File: src/rtl/vram_scanout.sv
// vram_scanout
//   Display scanout engine. Generates raster timing, reads one byte per pixel
//   from VRAM port B, and emits pixel/sync/data-enable outputs that are all
//   aligned to the same 2-clock latency. The front buffer can be swapped, but
//   only at the start of vertical blank, so a visible frame never mixes buffers.
//
//   Optional feature macro: SCANOUT_DBUF_EN
//     defined   : double buffering (swap_req / swap_done / front_sel active)
//     undefined : single buffer at FB_BASE0, front_sel = swap_done = 0,
//                 swap_req ignored. Raster timing is identical in both builds.
//
// Ports
//   clk        in   pixel clock, all logic on rising edge
//   rst_n      in   synchronous reset, active-low
//   vram_addr  out  [17:0] read address to VRAM port B (combinational from regs)
//   vram_q     in   [7:0]  VRAM port B read data, one-cycle registered latency
//   swap_req   in   level request to swap the front buffer
//   swap_done  out  one-cycle pulse when a swap is applied
//   front_sel  out  current front buffer (0 = FB_BASE0, 1 = FB_BASE1)
//   hsync      out  horizontal sync, active-low
//   vsync      out  vertical sync, active-low
//   de         out  data enable, high on visible pixels
//   pixel      out  [7:0] pixel byte, 0 when de is low

module vram_scanout #(
  parameter int          H_ACTIVE = 256,
  parameter int          H_FP     = 8,
  parameter int          H_SYNC   = 32,
  parameter int          H_BP     = 24,
  parameter int          V_ACTIVE = 192,
  parameter int          V_FP     = 3,
  parameter int          V_SYNC   = 4,
  parameter int          V_BP     = 13,
  parameter logic [17:0] FB_BASE0 = 18'd0,
  parameter logic [17:0] FB_BASE1 = 18'd49152
) (
  input  logic        clk,
  input  logic        rst_n,
  output logic [17:0] vram_addr,
  input  logic [7:0]  vram_q,
  input  logic        swap_req,
  output logic        swap_done,
  output logic        front_sel,
  output logic        hsync,
  output logic        vsync,
  output logic        de,
  output logic [7:0]  pixel
);

  localparam int H_TOTAL = H_ACTIVE + H_FP + H_SYNC + H_BP;
  localparam int V_TOTAL = V_ACTIVE + V_FP + V_SYNC + V_BP;

  localparam int HW  = $clog2(H_TOTAL);
  localparam int VW  = $clog2(V_TOTAL);
  // One extra bit so sync-end constants equal to the total still fit.
  localparam int HWX = HW + 1;
  localparam int VWX = VW + 1;

  localparam logic [HW-1:0]  H_LAST    = HW'(H_TOTAL - 1);
  localparam logic [VW-1:0]  V_LAST    = VW'(V_TOTAL - 1);
  localparam logic [HWX-1:0] H_ACT_X   = HWX'(H_ACTIVE);
  localparam logic [VWX-1:0] V_ACT_X   = VWX'(V_ACTIVE);
  localparam logic [HWX-1:0] HS_BEG    = HWX'(H_ACTIVE + H_FP);
  localparam logic [HWX-1:0] HS_END    = HWX'(H_ACTIVE + H_FP + H_SYNC);
  localparam logic [VWX-1:0] VS_BEG    = VWX'(V_ACTIVE + V_FP);
  localparam logic [VWX-1:0] VS_END    = VWX'(V_ACTIVE + V_FP + V_SYNC);

  // Pipeline depth from counter position to outputs.
  localparam int STAGES = 2;

  // ---------------------------------------------------------------------------
  // Raster counters
  // ---------------------------------------------------------------------------
  logic [HW-1:0] h;
  logic [VW-1:0] v;
  logic          h_wrap;
  logic          v_wrap;
  logic          frame_end;

  assign h_wrap    = (h == H_LAST);
  assign v_wrap    = (v == V_LAST);
  assign frame_end = h_wrap & v_wrap;

  always_ff @(posedge clk) begin
    if (!rst_n) begin
      h <= '0;
      v <= '0;
    end else if (h_wrap) begin
      h <= '0;
      v <= v_wrap ? '0 : v + VW'(1);
    end else begin
      h <= h + HW'(1);
    end
  end

  // ---------------------------------------------------------------------------
  // Region decode for the current position (cycle n)
  // ---------------------------------------------------------------------------
  logic [HWX-1:0] hx;
  logic [VWX-1:0] vx;
  logic           active;
  logic           hs_n;
  logic           vs_n;

  assign hx     = {1'b0, h};
  assign vx     = {1'b0, v};
  assign active = (hx < H_ACT_X) && (vx < V_ACT_X);
  // Vertical sync is decided per whole line, so it only looks at v.
  assign hs_n   = !((hx >= HS_BEG) && (hx < HS_END));
  assign vs_n   = !((vx >= VS_BEG) && (vx < VS_END));

  // ---------------------------------------------------------------------------
  // Pixel index: running count of active pixels in this frame. Replaces the
  // v*H_ACTIVE+h product; the active region is contiguous in memory.
  // ---------------------------------------------------------------------------
  logic [17:0] pix;

  always_ff @(posedge clk) begin
    if (!rst_n) begin
      pix <= '0;
    end else if (frame_end) begin
      pix <= '0;
    end else if (active) begin
      pix <= pix + 18'd1;
    end
  end

  // ---------------------------------------------------------------------------
  // Front buffer selection
  // ---------------------------------------------------------------------------
`ifdef SCANOUT_DBUF_EN
  logic pending;
  logic swap_pt;
  logic do_swap;

  // First cycle of the first blank line: the visible frame has been fully
  // fetched, and the next one has not started.
  assign swap_pt = (h == '0) && (vx == V_ACT_X);
  // A request in the swap-point cycle itself is honoured immediately.
  assign do_swap = swap_pt && (pending || swap_req);

  always_ff @(posedge clk) begin
    if (!rst_n) begin
      pending   <= 1'b0;
      front_sel <= 1'b0;
      swap_done <= 1'b0;
    end else begin
      swap_done <= do_swap;
      if (do_swap) begin
        front_sel <= ~front_sel;
        pending   <= 1'b0;
      end else if (swap_req) begin
        // Any number of requests before a swap point collapse into one.
        pending   <= 1'b1;
      end
    end
  end

  assign vram_addr = (front_sel ? FB_BASE1 : FB_BASE0) + pix;
`else
  logic unused_swap_req;

  assign unused_swap_req = swap_req;
  assign front_sel       = 1'b0;
  assign swap_done       = 1'b0;
  assign vram_addr       = FB_BASE0 + pix;
`endif

  // ---------------------------------------------------------------------------
  // Output alignment pipeline
  //   stage 1 (end of n)   : capture de/hsync/vsync decode of position n
  //   stage 2 (end of n+1) : VRAM_Q for position n is valid; register all four
  // vld_pipe[k] / *_pipe[k] hold the position from k cycles earlier.
  // ---------------------------------------------------------------------------
  logic [STAGES:1] vld_pipe;
  logic [STAGES:1] hs_pipe;
  logic [STAGES:1] vs_pipe;
  logic [7:0]      pix_q;

  always_ff @(posedge clk) begin
    if (!rst_n) begin
      vld_pipe <= '0;
      hs_pipe  <= '1;
      vs_pipe  <= '1;
      pix_q    <= '0;
    end else begin
      vld_pipe <= {vld_pipe[STAGES-1:1], active};
      hs_pipe  <= {hs_pipe[STAGES-1:1], hs_n};
      vs_pipe  <= {vs_pipe[STAGES-1:1], vs_n};
      // Blank pixels are forced to zero; VRAM data there is meaningless.
      pix_q    <= vld_pipe[STAGES-1] ? vram_q : 8'h00;
    end
  end

  assign de    = vld_pipe[STAGES];
  assign hsync = hs_pipe[STAGES];
  assign vsync = vs_pipe[STAGES];
  assign pixel = pix_q;

endmodule

File: config.mk
export PLATFORM = ihp-sg13g2
export DESIGN_NAME = vram_scanout
export DESIGN_NICKNAME = d
export VERILOG_FILES = /design/src/rtl/vram_scanout.sv
export SDC_FILE = /design/constraint.sdc
export NUM_CORES = 1
export LEC_CHECK = 0
export BUFFER_PORTS_ARGS = -buffer_cell sg13g2_buf_2
export CAP_MARGIN = 10
export CORE_ASPECT_RATIO = 1.75
export CORE_UTILIZATION = 25
export CTS_CLUSTER_DIAMETER = 30
export DETAILED_ROUTE_END_ITERATION = 12
export SYNTH_ARGS = -nofsm -noshare
export SYNTH_HDL_FRONTEND = slang
export SYNTH_SLANG_ARGS = --single-unit
File: constraint.sdc
create_clock -name clk -period 1.9 [get_ports clk]
set_clock_uncertainty 0.05 [all_clocks]
set_input_delay 0.475 -clock clk [delete_from_list [all_inputs] [get_ports clk]]
set_output_delay 0.475 -clock clk [all_outputs]
set_load 0.02 [all_outputs]
# Word-level counts from Yosys, hierarchy flattened
# Index checks and enable logic that the tools add are counted.
# Widths: inputs -> output; s select.
# word_totals
in_bits	11
output_inout_bits	31
elab_cells	29
ff_bits	49
# classes
n_bitwise	2
addsub	3
n_lt_le_gt_ge	6
mux	1
reduce_logical	8
n_eq_ne	2
# ops
cell	n
$add 18x1->18 const B	1
$lt 9x9->1 const B	2
$lt 8x8->1 const B	2
$add 9x1->9 const B	1
$eq 9x9->1 const B	1
$ge 9x9->1 const B	1
$add 8x1->8 const B	1
$eq 8x8->1 const B	1
$ge 8x8->1 const B	1
$mux 8	1
$reduce_or 2->1	2
$logic_and 1x1->1	3
$logic_not 1->1	2
$reduce_and 2->1	1
$and 1x1->1	1
$not 1->1	1

# Longest topological paths before layout
# Gate-level depths: netlist of run 1.
# logic_depth
word_depth	3
depth_mapped	6
ltp_nobuf	4

# Worst setup path after synthesis of run 1
# Ideal clock, no wire load.
# synth_path
path_kind	reg2reg
start	reg pix[3]
end	reg pix[10]
t_required_ns	1.711
slack_ns	0.584
stages_incl_launch_ff	7
arrival_time_ns	1.128
period_less_slack_ns	1.316
setup_ns	0.139
path_buffers	2
path_cell_list	dfrbpq_1 -> and4_1 -> nand4_1 -> buf_1 -> buf_1 -> or3_1 -> a221oi_1
# synth_between
elab_chain_cells	1
# synth_rtl
element	line	rtl
start, declared	116	logic [17:0] pix;
start signal, assigned	124	pix <= pix + 18'd1;
$add 18x1->18	124	
# No other way between the ends.
# A chain may end at the register's enable or synchronous reset.

# Worst setup path in the final report of run 1
# layout_path
start	reg pix[1]
end	reg pix[15]
# Same word-level chain as after synthesis.

==> flow_metrics.tcl, run 1 <==
set metrics [dict create \
    status "finished, final reports clean" \
    power_frac_comb_pct 3.0 \
    cts-buffers-inserted 9 \
    holdPathEnd "vs_pipe[2]" \
    ant_nets 0 \
    max_freq_ghz 0.652 \
    syn_avg_cell_area_um2 18.2 \
    synth_top_area_share_pct 55.6 \
    htree_num_levels 3 \
    ff_latch_area_um2 2400 \
    chipWidth_um 134 \
    die_h_um 209 \
    clock-root-buffer "buf_8" \
    cp_slowest_stage_delay_ns 0.38 \
    cap_violations 0 \
    tns_ns 0 \
    ys_ff_latch 49 \
    drive_above_1_share_pct 14.9 \
    clock-sinks 49 \
    area_growth_pct 22.0 \
    synth_warnings 1 \
    powerDensity_nw_per_um2 398 \
    vias 1937 \
    nNetsFinal 348 \
    dp_hpwl_mm 5.81 \
    ff2ff_path_depth 5 \
    cts_resized 0 \
    clock_latency_ns 0.18 \
    r2r_setup_slack_ns 0.37 \
    grt_max_degree 9 \
    cp_num_cells 5 \
    cts_buffer_depth 2 \
    viasPerCell 5.66 \
    crit_path_end_kind "flip-flop" \
    crit_chain "and4_1 -> nand4_1 -> buf_2 -> or3_1 -> a221oi_1" \
    holdCritPathClass "reg2reg" \
    syn_inst 238 \
    io_buffers 38 \
    clk_pin_slew_ns 0.03 \
    rows 45 \
    drv_fanout 0 \
    fillers 1127 \
    rsz0062_at_grt "false" \
    cp-startpoint "pix[1]" \
    seqPwrFrac_pct 67.5 \
    start_util_pct 25.7 \
    p_int_uw 1790 \
    fin_area_um2 5270 \
    p_clk_share_pct 29.4 \
    min_path_cells 1 \
    layout_min_cycle_time_ns 1.53 \
    place_area_um2 5020 \
    cp_slowest_cell "nand4_1" \
    min_period_over_period_pct 80.7 \
    netlist_area_um2 4320 \
    critPathLaunchType "flip-flop" \
    io_pins 42 \
    grt_pass1_vias 1925 \
    grtUsageTotal_pct 3.82 \
    routabilityCongestion 0.442 \
    finalHoldViolCount 0 \
    regToRegStartpoint "pix[1]" \
    setup_viol 0 \
    p_leak_uw 0.736 \
    ys_seq_area_share_pct 55.6 \
    required_ns 1.88 \
    irDropWorstVdd_mv 3.62 \
    synth.area.top_cells "dfrbpq_1 56%, and2_1 4.2%, a221oi_1 3.7%" \
    critPathMaxFanout 8 \
    core_um2 16800 \
    crit_arrival_ns 1.52 \
    finalWirelength_mm 7.42 \
    wl_per_cell_um 21.7 \
    criticalPathCategory "reg2reg" \
    slew_headroom_pct 83.5 \
    cts_hold_buf 0 \
    drt_iter0_drc 194 \
    n_antenna_cell 0 \
    synth-main-ff-cell "dfrbpq_1" \
    worst_slew_pin_slew_ns 0.415 \
    ys_types 29 \
    grt-ovfl-total 0 \
    drt_drc_violations_left 0 \
    drt_pass1_iterations 4 \
    slew_viol_final 0 \
    tapCellCount 0 \
    cp_top_family "simple AND/OR/NAND/NOR gates" \
    multiInputGateArea_um2 1760 \
    synth_top_area_cell "dfrbpq_1" \
    r2r_end "pix[15]" \
    crit_buf_inv 1 \
    min-delay-start "vs_pipe[1]" \
    antenna_found_initial 0 \
    grt_pass1_wl_mm 12.0 \
    switching_power_uw 309 \
    switching_share_pct 14.7 \
    cts_tree "done" \
    die_area_um2 28100 \
    post_cts.repair.setup_buffers 0 \
]
[cell type report]
cell class / count / share of cell area [%]
inverters: 8 / 0.826
clock buffers: 9 / 4.03
multi-input cells: 166 / 33.4
clock inverters: 7 / 0.723
flip-flops and latches: 49 / 45.5
repair buffers: 52 / 8.50
tie cells: 51 / 7.02
[placed cells by master (no fill, tap or decap)]
cell and count:
dfrbpq_1 49, tiehi 49, buf_2 39, and2_1 20
nor2_1 17, inv_1 15, o21ai_1 14, nand4_1 13
nor3_1 13, buf_1 13, nand2_1 11, nand3_1 11
a221oi_1 11, xor2_1 11, buf_8 9, or3_1 8
xnor2_1 7, nor4_1 6, a21oi_1 5, nand2b_1 4
and4_1 3, or4_1 3, mux2_1 3, tielo 2
or2_1 1, nor2b_1 1, nor2_2 1, a21oi_2 1
nor4_2 1, and3_1 1
[worst max path at each step]
stage | endpoint | slack (ns)
6_report | pix[15] | 0.37
3_5_place_dp | pix[17] | 0.38
2_1_floorplan | pix[10] | 0.58
3_3_place_gp | pix[4] | 0.43
5_1_grt | pix[10] | 0.21
4_1_cts | pix[17] | 0.37
[layer usage]
metal,vias to the layer above,part of all wire (%),wire length [um],GRT usage (%)
Metal5,-,0,0,0
Metal4,0,5.7,426,0.256
Metal3,67,37,2750,4.84
Metal2,832,57,4250,10.8
Metal1,1038,-,-,-
[power groups by stage]
stage / Combinational, uW / Clock (uW) / Sequential (uW)
5_1_grt: 71.4 / 678 / 1420
3_5_place_dp: 63.4 / 0 / 1430
2_1_floorplan: 33.6 / 0 / 1430
4_1_cts: 63.7 / 639 / 1420
3_3_place_gp: 62.4 / 0 / 1430
6_report: 63.8 / 617 / 1420
[registers in the layout, summed over array words and instances (netlist names)]
name / count
vld_pipe: 2
h: 9
vs_pipe: 2
pix: 18
pixel: 8
hs_pipe: 2
v: 8
[logic make-up after synthesis]
family                 count (synthesis)  share of synthesized area, %
XOR/XNOR                              18                          6.05
other                                  2                         0.336
flip-flops                            49                          55.6
AND/OR/NAND/NOR                      114                          25.4
multiplexers                           3                          1.26
buffers and inverters                 21                          3.36
AO/OA/AOI/OAI                         31                          8.02
[through the flow]
stage	std cells	hold slack [ns]	utilization (%)	total power, uW	setup slack (ns)
after CTS	342	0.219	31.3	2120	0.372
after global routing	342	0.231	31.3	2170	0.209
after detailed placement	326	0.211	29.9	1490	0.380
final	342	0.219	31.3	2100	0.367
after floorplan	287	0.203	-	1470	0.584
after global placement	326	0.209	29.9	1490	0.428
[synthesized netlist by cell type (8+ instances only)]
library cell and instances:
and2_1 20, buf_1 12, o21ai_1 14, or3_1 8, a221oi_1 11, dfrbpq_1 49, inv_1 8, nand3_1 11
xor2_1 11, nand2_1 11, nor3_1 13, nand4_1 13, nor2_1 17
(Power assumes the default switching activity.)
==> inputs of run 2 (changes only) <==
--- a/config.mk
+++ b/config.mk
@@ -5,6 +5,7 @@
 export SDC_FILE = /design/constraint.sdc
 export NUM_CORES = 1
 export LEC_CHECK = 0
+export ABC_AREA = 1
 export BUFFER_PORTS_ARGS = -buffer_cell sg13g2_buf_2
 export CAP_MARGIN = 10
 export CORE_ASPECT_RATIO = 1.75
==> constraint.sdc (replaced) <==
create_clock -name clk -period 1.4 [get_ports clk]
set_clock_uncertainty 0.05 [all_clocks]
set_input_delay 0.35 -clock clk [delete_from_list [all_inputs] [get_ports clk]]
set_output_delay 0.35 -clock clk [all_outputs]
set_load 0.02 [all_outputs]
==> run 2 against run 1 <==
Compared with the run above:
- the flow now finishes with violations (setup timing)
- sequential share of layout area rose by 0.44 points
- global-route usage about the same
- sequential cell count did not move
- hold slack got worse by 0.0065 ns
- design area decreased by 0.59%
- largest cell class unchanged
- wire length shrank 8.8%
- sequential power rose by 35%
- die area down 8.7%
- setup slack got worse by 0.45 ns
- register-to-register slack got worse by 0.45 ns
- synthesized area decreased by 11%
- critical path depth up 6
==> flow_metrics.tcl, run 2 <==
set metrics [dict create \
    min_period_over_period_pct 106 \
    drt_pass1_iterations 4 \
    whs_ns 0.212 \
    synth_top_area_cell "dfrbpq_1" \
    violations "setup timing" \
    synth_top_area_share_pct 62.4 \
    dp_slack_ns -0.161 \
    cpMostUsedCell "nor3_2" \
    powerDensity_nw_per_um2 543 \
    die_h_um 199 \
    final_cells 364 \
    die_area_um2 25600 \
    irDropWorstVdd_mv 2.97 \
    place_inst 335 \
    status "finished with violations" \
    worst_slew_pin_slew_ns 0.212 \
    largest_registers "pix x18, h x9" \
    crit_path_end_kind "flip-flop" \
    io_buffers 38 \
    crit_arrival_ns 1.49 \
    synthTopCellsByCount "49 x dfrbpq_1, 37 x nor2_1, 31 x inv_1, 31 x nor3_1, 14 x nand2_1" \
    fillers 1010 \
    io_pins 42 \
    finalWirelength_mm 6.77 \
    n_antenna_cell 0 \
    wl_per_cell_um 18.6 \
    drive_above_1_share_pct 24.5 \
    holdCritPathClass "reg2reg" \
    setup_viol 5 \
    cap_violations 0 \
    syn_inst 223 \
    criticalPathCategory "reg2reg" \
    chipWidth_um 129 \
    required_ns 1.41 \
    finalWorstSetupSlack_ns -0.0853 \
    cp_top_family "simple AND/OR/NAND/NOR gates" \
    vias 1718 \
    final_cell_mix "49 x tiehi, 44 x dfrbpq_1, 42 x buf_2, 36 x buf_1" \
    synth-main-ff-cell "dfrbpq_1" \
    synth.area.top_cells "dfrbpq_1 62%, nor3_1 7.3%, nor2_1 7.0%" \
    grt_pass1_vias 1701 \
    cts_hold_buf 0 \
    finalHoldViolCount 0 \
    ant_nets 0 \
    critPathLaunchType "flip-flop" \
    grt_max_degree 9 \
    viasPerCell 4.72 \
    drt_drc_violations_left 0 \
    ys_types 25 \
    routabilityCongestion 0.464 \
    slew_headroom_pct 91.6 \
    grt-ovfl-total 0 \
    ys_seq_area_share_pct 62.4 \
    yosysMostFrequentCell "dfrbpq_1" \
    synth_warnings 1 \
    cts-buffers-inserted 9 \
    slew_viol_final 0 \
    clk_pin_slew_ns 0.03 \
    tapCellCount 0 \
    clock_latency_ns 0.18 \
    grt_pass1_wl_mm 10.6 \
    cp_slowest_cell "dfrbpq_2" \
    largest_reg_flops 18 \
    clock-root-buffer "buf_8" \
    dp_hpwl_mm 5.26 \
    cts_buffer_depth 2 \
    layout_min_cycle_time_ns 1.49 \
    max_freq_ghz 0.673 \
    syn_avg_cell_area_um2 17.2 \
    rows 43 \
    regMostFlops "pix" \
    grtUsageTotal_pct 3.82 \
    mostFrequentLayoutCell "tiehi" \
    crit_chain "nand3_1 -> nor3_2 -> nand4_1 -> buf_2 -> nor3_2 -> nand4_1 -> buf_2 -> nor3_2 -> nand3_1 -> nand2b_2 -> nor2b_2" \
    netlist_area_um2 3840 \
    nNetsFinal 370 \
    area_growth_pct 36.3 \
    rsz0062_at_grt "true" \
    cts_tree "done" \
    drv_fanout 0 \
    start_util_pct 25.4 \
    p_leak_uw 0.635 \
    crit_buf_inv 2 \
    htree_num_levels 3 \
    ys_ff_latch 49 \
    drt_iter0_drc 100 \
    core_um2 15100 \
    antenna_found_initial 0 \
    critPathMaxFanout 4 \
    clock-sinks 49 \
    cp_slowest_stage_delay_ns 0.19 \
]
[run 2: cell types whose count changed after synthesis, moves of 11 or more]
| cell | before | now |
|---|---|---|
| and2_1 | 20 | 3 |
| o21ai_1 | 14 | 1 |
| a221oi_1 | 11 | 0 |
| inv_1 | 8 | 31 |
| nor2_1 | 17 | 37 |
| nor3_1 | 13 | 31 |
| xor2_1 | 11 | 0 |
[run 2: area by class of cell]
cell class	instances	area [um^2]	share of cell area [%]
clock inverters	7	38.1	0.727
flip-flops and latches	49	2410	46.0
clock buffers	9	212	4.05
repair buffers	81	713	13.6
tie cells	51	370	7.06
inverters	31	178	3.39
multi-input cells	136	1320	25.2
[run 2: stage by stage]
step / instance area, um^2 / TNS [ns] / utilization [%] / total power, uW
floorplan: 4210 / -0.297 / - / 1980
global placement: 4780 / -0.375 / 31.6 / 2020
detailed placement: 4780 / -0.617 / 31.6 / 2020
CTS: 5100 / -0.410 / 33.7 / 2880
global route: 5240 / -1.13 / 34.6 / 2940
finish: 5240 / -0.307 / 34.6 / 2850
[run 2: per-layer routing]
| metal | routed length (um) | share of wire (%) | track usage (%) | vias up |
|---|---|---|---|---|
| Metal5 | 0 | 0 | 0 | - |
| Metal4 | 100 | 1.5 | 0.0893 | 0 |
| Metal3 | 2230 | 33 | 4.78 | 14 |
| Metal1 | - | - | - | 989 |
| Metal2 | 4430 | 66 | 11.1 | 715 |
[run 2: path summary, 6_finish.rpt]
path	startpoint	to	slack, ns	cells past startpoint
setup / recovery	pix[2]	pix[17]	-0.09	11
hold / removal	vs_pipe[1]	vs_pipe[2]	0.21	1
setup reg to reg	pix[2]	pix[17]	-0.09	11
hold reg to reg	vs_pipe[1]	vs_pipe[2]	0.21	1
[run 2: repair_timing]
action | in CTS | in global routing
setup buffers | 6 | 9
endpoints found under the setup margin | 7 | 25
pin swaps | 6 | 10
resized for setup | 4 | 23
[run 2: cells by family (layout without fill, tap and decap cells)]
kind of cell    after synthesis  after routing  share of synthesized area, %
buf+inv                      36            128                          5.43
simple gates                124            124                          28.2
xor+xnor                      5              5                          1.89
compound gates                7              7                          1.70
flops                        49             49                          62.4
other cells                   2             51                         0.378
[run 2: power breakdown]
group	total [uW]	switching (uW)	internal, uW
sequential	1910	5.68	1910
clock	839	350	488
combinational	96.8	58.9	37.8
==> inputs of run 3 (changes only) <==
--- a/config.mk
+++ b/config.mk
@@ -10,8 +10,9 @@
 export CAP_MARGIN = 10
 export CORE_ASPECT_RATIO = 1.75
 export CORE_UTILIZATION = 25
-export CTS_CLUSTER_DIAMETER = 30
+export CTS_CLUSTER_DIAMETER = 120
 export DETAILED_ROUTE_END_ITERATION = 12
+export GPL_ROUTABILITY_DRIVEN = 0
 export SYNTH_ARGS = -nofsm -noshare
 export SYNTH_HDL_FRONTEND = slang
 export SYNTH_SLANG_ARGS = --single-unit
==> constraint.sdc (replaced) <==
create_clock -name clk -period 1.92 [get_ports clk]
set_clock_uncertainty 0.05 [all_clocks]
set_input_delay 0.48 -clock clk [delete_from_list [all_inputs] [get_ports clk]]
set_output_delay 0.48 -clock clk [all_outputs]
set_load 0.02 [all_outputs]
==> run 3 against run 2 <==
Compared with the run above:
- the run now ends clean
- count of clock-buffer cells in the layout is the same
- maximum frequency shrank 12%
- sequential share of layout area grew 4.0 points
- first-iteration DRC count shrank 46%
- clock power shrank 27%
- sequential power shrank 27%
- critical path depth shrank 2
- setup slack gained 0.31 ns
- design area shrank 8.4%
- utilization shrank 2.9 points
- hold slack gained 0.00054 ns
==> flow_metrics.tcl, run 3 (synthesis gave the netlist of run 2 again) <==
set metrics [dict create \
    n_antenna_cell 0 \
    ff_latch_area_um2 2400 \
    clock-sinks 49 \
    grt_max_degree 9 \
    regToRegStartpoint "pix[2]" \
    max_freq_ghz 0.591 \
    min_period_over_period_pct 88.2 \
    r2r_end "pix[17]" \
    clock-root-buffer "buf_8" \
    post_cts.repair.setup_buffers 0 \
    finalHoldViolCount 0 \
    die_h_um 199 \
    rsz0062_at_grt "false" \
    drt_pass1_iterations 4 \
    critPathMaxFanout 5 \
    grtUsageTotal_pct 3.63 \
    tapCellCount 0 \
    switching_power_uw 300 \
    viasPerCell 4.78 \
    cts_resized 0 \
    irDropWorstVdd_mv 2.51 \
    cap_violations 0 \
    start_util_pct 25.4 \
    dp_hpwl_mm 4.80 \
    grt_pass1_wl_mm 10.1 \
    io_buffers 38 \
    multiInputGateArea_um2 1220 \
    holdCritPathClass "reg2reg" \
    tns_ns 0 \
    crit_path_end_kind "flip-flop" \
    place_area_um2 4550 \
    ff2ff_path_depth 9 \
    io_pins 42 \
    wl_per_cell_um 18.8 \
    regMostFlops "pix" \
    setup_viol 0 \
    die_area_um2 25600 \
    cts_buffer_depth 2 \
    cts_tree "done" \
    slew_headroom_pct 87.7 \
    min_path_cells 1 \
    clk_pin_slew_ns 0.03 \
    required_ns 1.93 \
    vias 1563 \
    fin_area_um2 4800 \
    cp-startpoint "pix[2]" \
    worst_slew_pin_slew_ns 0.308 \
    grt-ovfl-total 0 \
    slew_viol_final 0 \
    drt_drc_violations_left 0 \
    htree_num_levels 3 \
    r2r_setup_slack_ns 0.23 \
    core_um2 15100 \
    ant_nets 0 \
    final_cell_mix "49 x dfrbpq_1, 49 x tiehi, 39 x buf_2, 38 x inv_1, 37 x nor2_1" \
    fillers 1028 \
    chipWidth_um 129 \
    power_frac_comb_pct 2.9 \
    crit_arrival_ns 1.70 \
    critPathLaunchType "flip-flop" \
    cts_hold_buf 0 \
    p_leak_uw 0.659 \
    largest_reg_flops 18 \
    powerDensity_nw_per_um2 430 \
    area_growth_pct 24.9 \
    p_clk_share_pct 29.7 \
    worstSetupEndpoint "pix[17]" \
    layout_min_cycle_time_ns 1.69 \
    largest_registers "pix x18, h x9" \
    status "finished, final reports clean" \
    switching_share_pct 14.6 \
    nNetsFinal 333 \
    antenna_found_initial 0 \
    drv_fanout 0 \
    drive_above_1_share_pct 16.8 \
    clock_latency_ns 0.17 \
    drt_iter0_drc 54 \
    criticalPathCategory "reg2reg" \
    finalWirelength_mm 6.15 \
    p_int_uw 1760 \
    cts-buffers-inserted 9 \
    rows 43 \
    seqPwrFrac_pct 67.4 \
    grt_pass1_vias 1587 \
    whs_ns 0.213 \
]
-- run 3: cell types whose count changed in the layout (fill, tap and decap cells not counted), moves of 5 or more --
cell and delta:
dfrbpq_1 +5, dfrbpq_2 -5, inv_1 +5, nand2_2 -6, nand2_1 +6, inv_2 -5
buf_1 -31
-- run 3: metal layers --
metal   part of all wire, %  wire, um  vias to the layer above  GRT usage, %
Metal1                    -         -                      909             -
Metal2                   64      3930                      650          10.1
Metal3                   36      2210                        4          4.89
Metal4                 0.18        11                        0             0
Metal5                    0         0                        -             0
-- run 3: power by group through the flow --
stage | registers [uW] | logic, uW | clock network, uW
floorplan | 1410 | 32.0 | 0
global placement | 1400 | 58.5 | 0
detailed placement | 1410 | 59.3 | 0
CTS | 1390 | 59.5 | 637
global route | 1390 | 67.9 | 677
finish | 1390 | 59.5 | 613
-- run 3: through the flow --
step | total power (uW) | worst slack (ns) | std cells | util (%)
2_1_floorplan | 1440 | 0.374 | 272 | -
4_1_cts | 2090 | 0.223 | 327 | 31.7
5_1_grt | 2140 | 0.0240 | 327 | 31.7
3_5_place_dp | 1460 | 0.242 | 311 | 30.1
6_report | 2060 | 0.227 | 327 | 31.7
3_3_place_gp | 1460 | 0.288 | 311 | 30.1
-- run 3: area by class of cell --
type                    instances  share of cell area, %
clock inverters                 7                  0.794
multi-input cells             136                   25.4
tie cells                      51                   7.71
flip-flops and latches         49                   50.0
inverters                      31                   3.51
repair buffers                 44                   8.13
clock buffers                   9                   4.42
-- run 3: worst min-delay path by stage --
stage / startpoint / end / slack [ns]
global route: hs_pipe[1] / hs_pipe[2] / 0.24
finish: hs_pipe[1] / hs_pipe[2] / 0.21
floorplan: h[0] / h[0] / 0.20
global placement: h[0] / h[0] / 0.21
detailed placement: hs_pipe[1] / hs_pipe[2] / 0.21
CTS: hs_pipe[1] / hs_pipe[2] / 0.21
-- run 3: worst max-delay path, stage by stage (launching register included) --
cell	delay, ns
dfrbpq_1	0.21
nand3_1	0.14
nor3_2	0.13
nand4_1	0.19
nor3_2	0.12
nand4_1	0.21
nor3_2	0.21
nand3_1	0.17
nand2b_2	0.05
nor2b_2	0.09
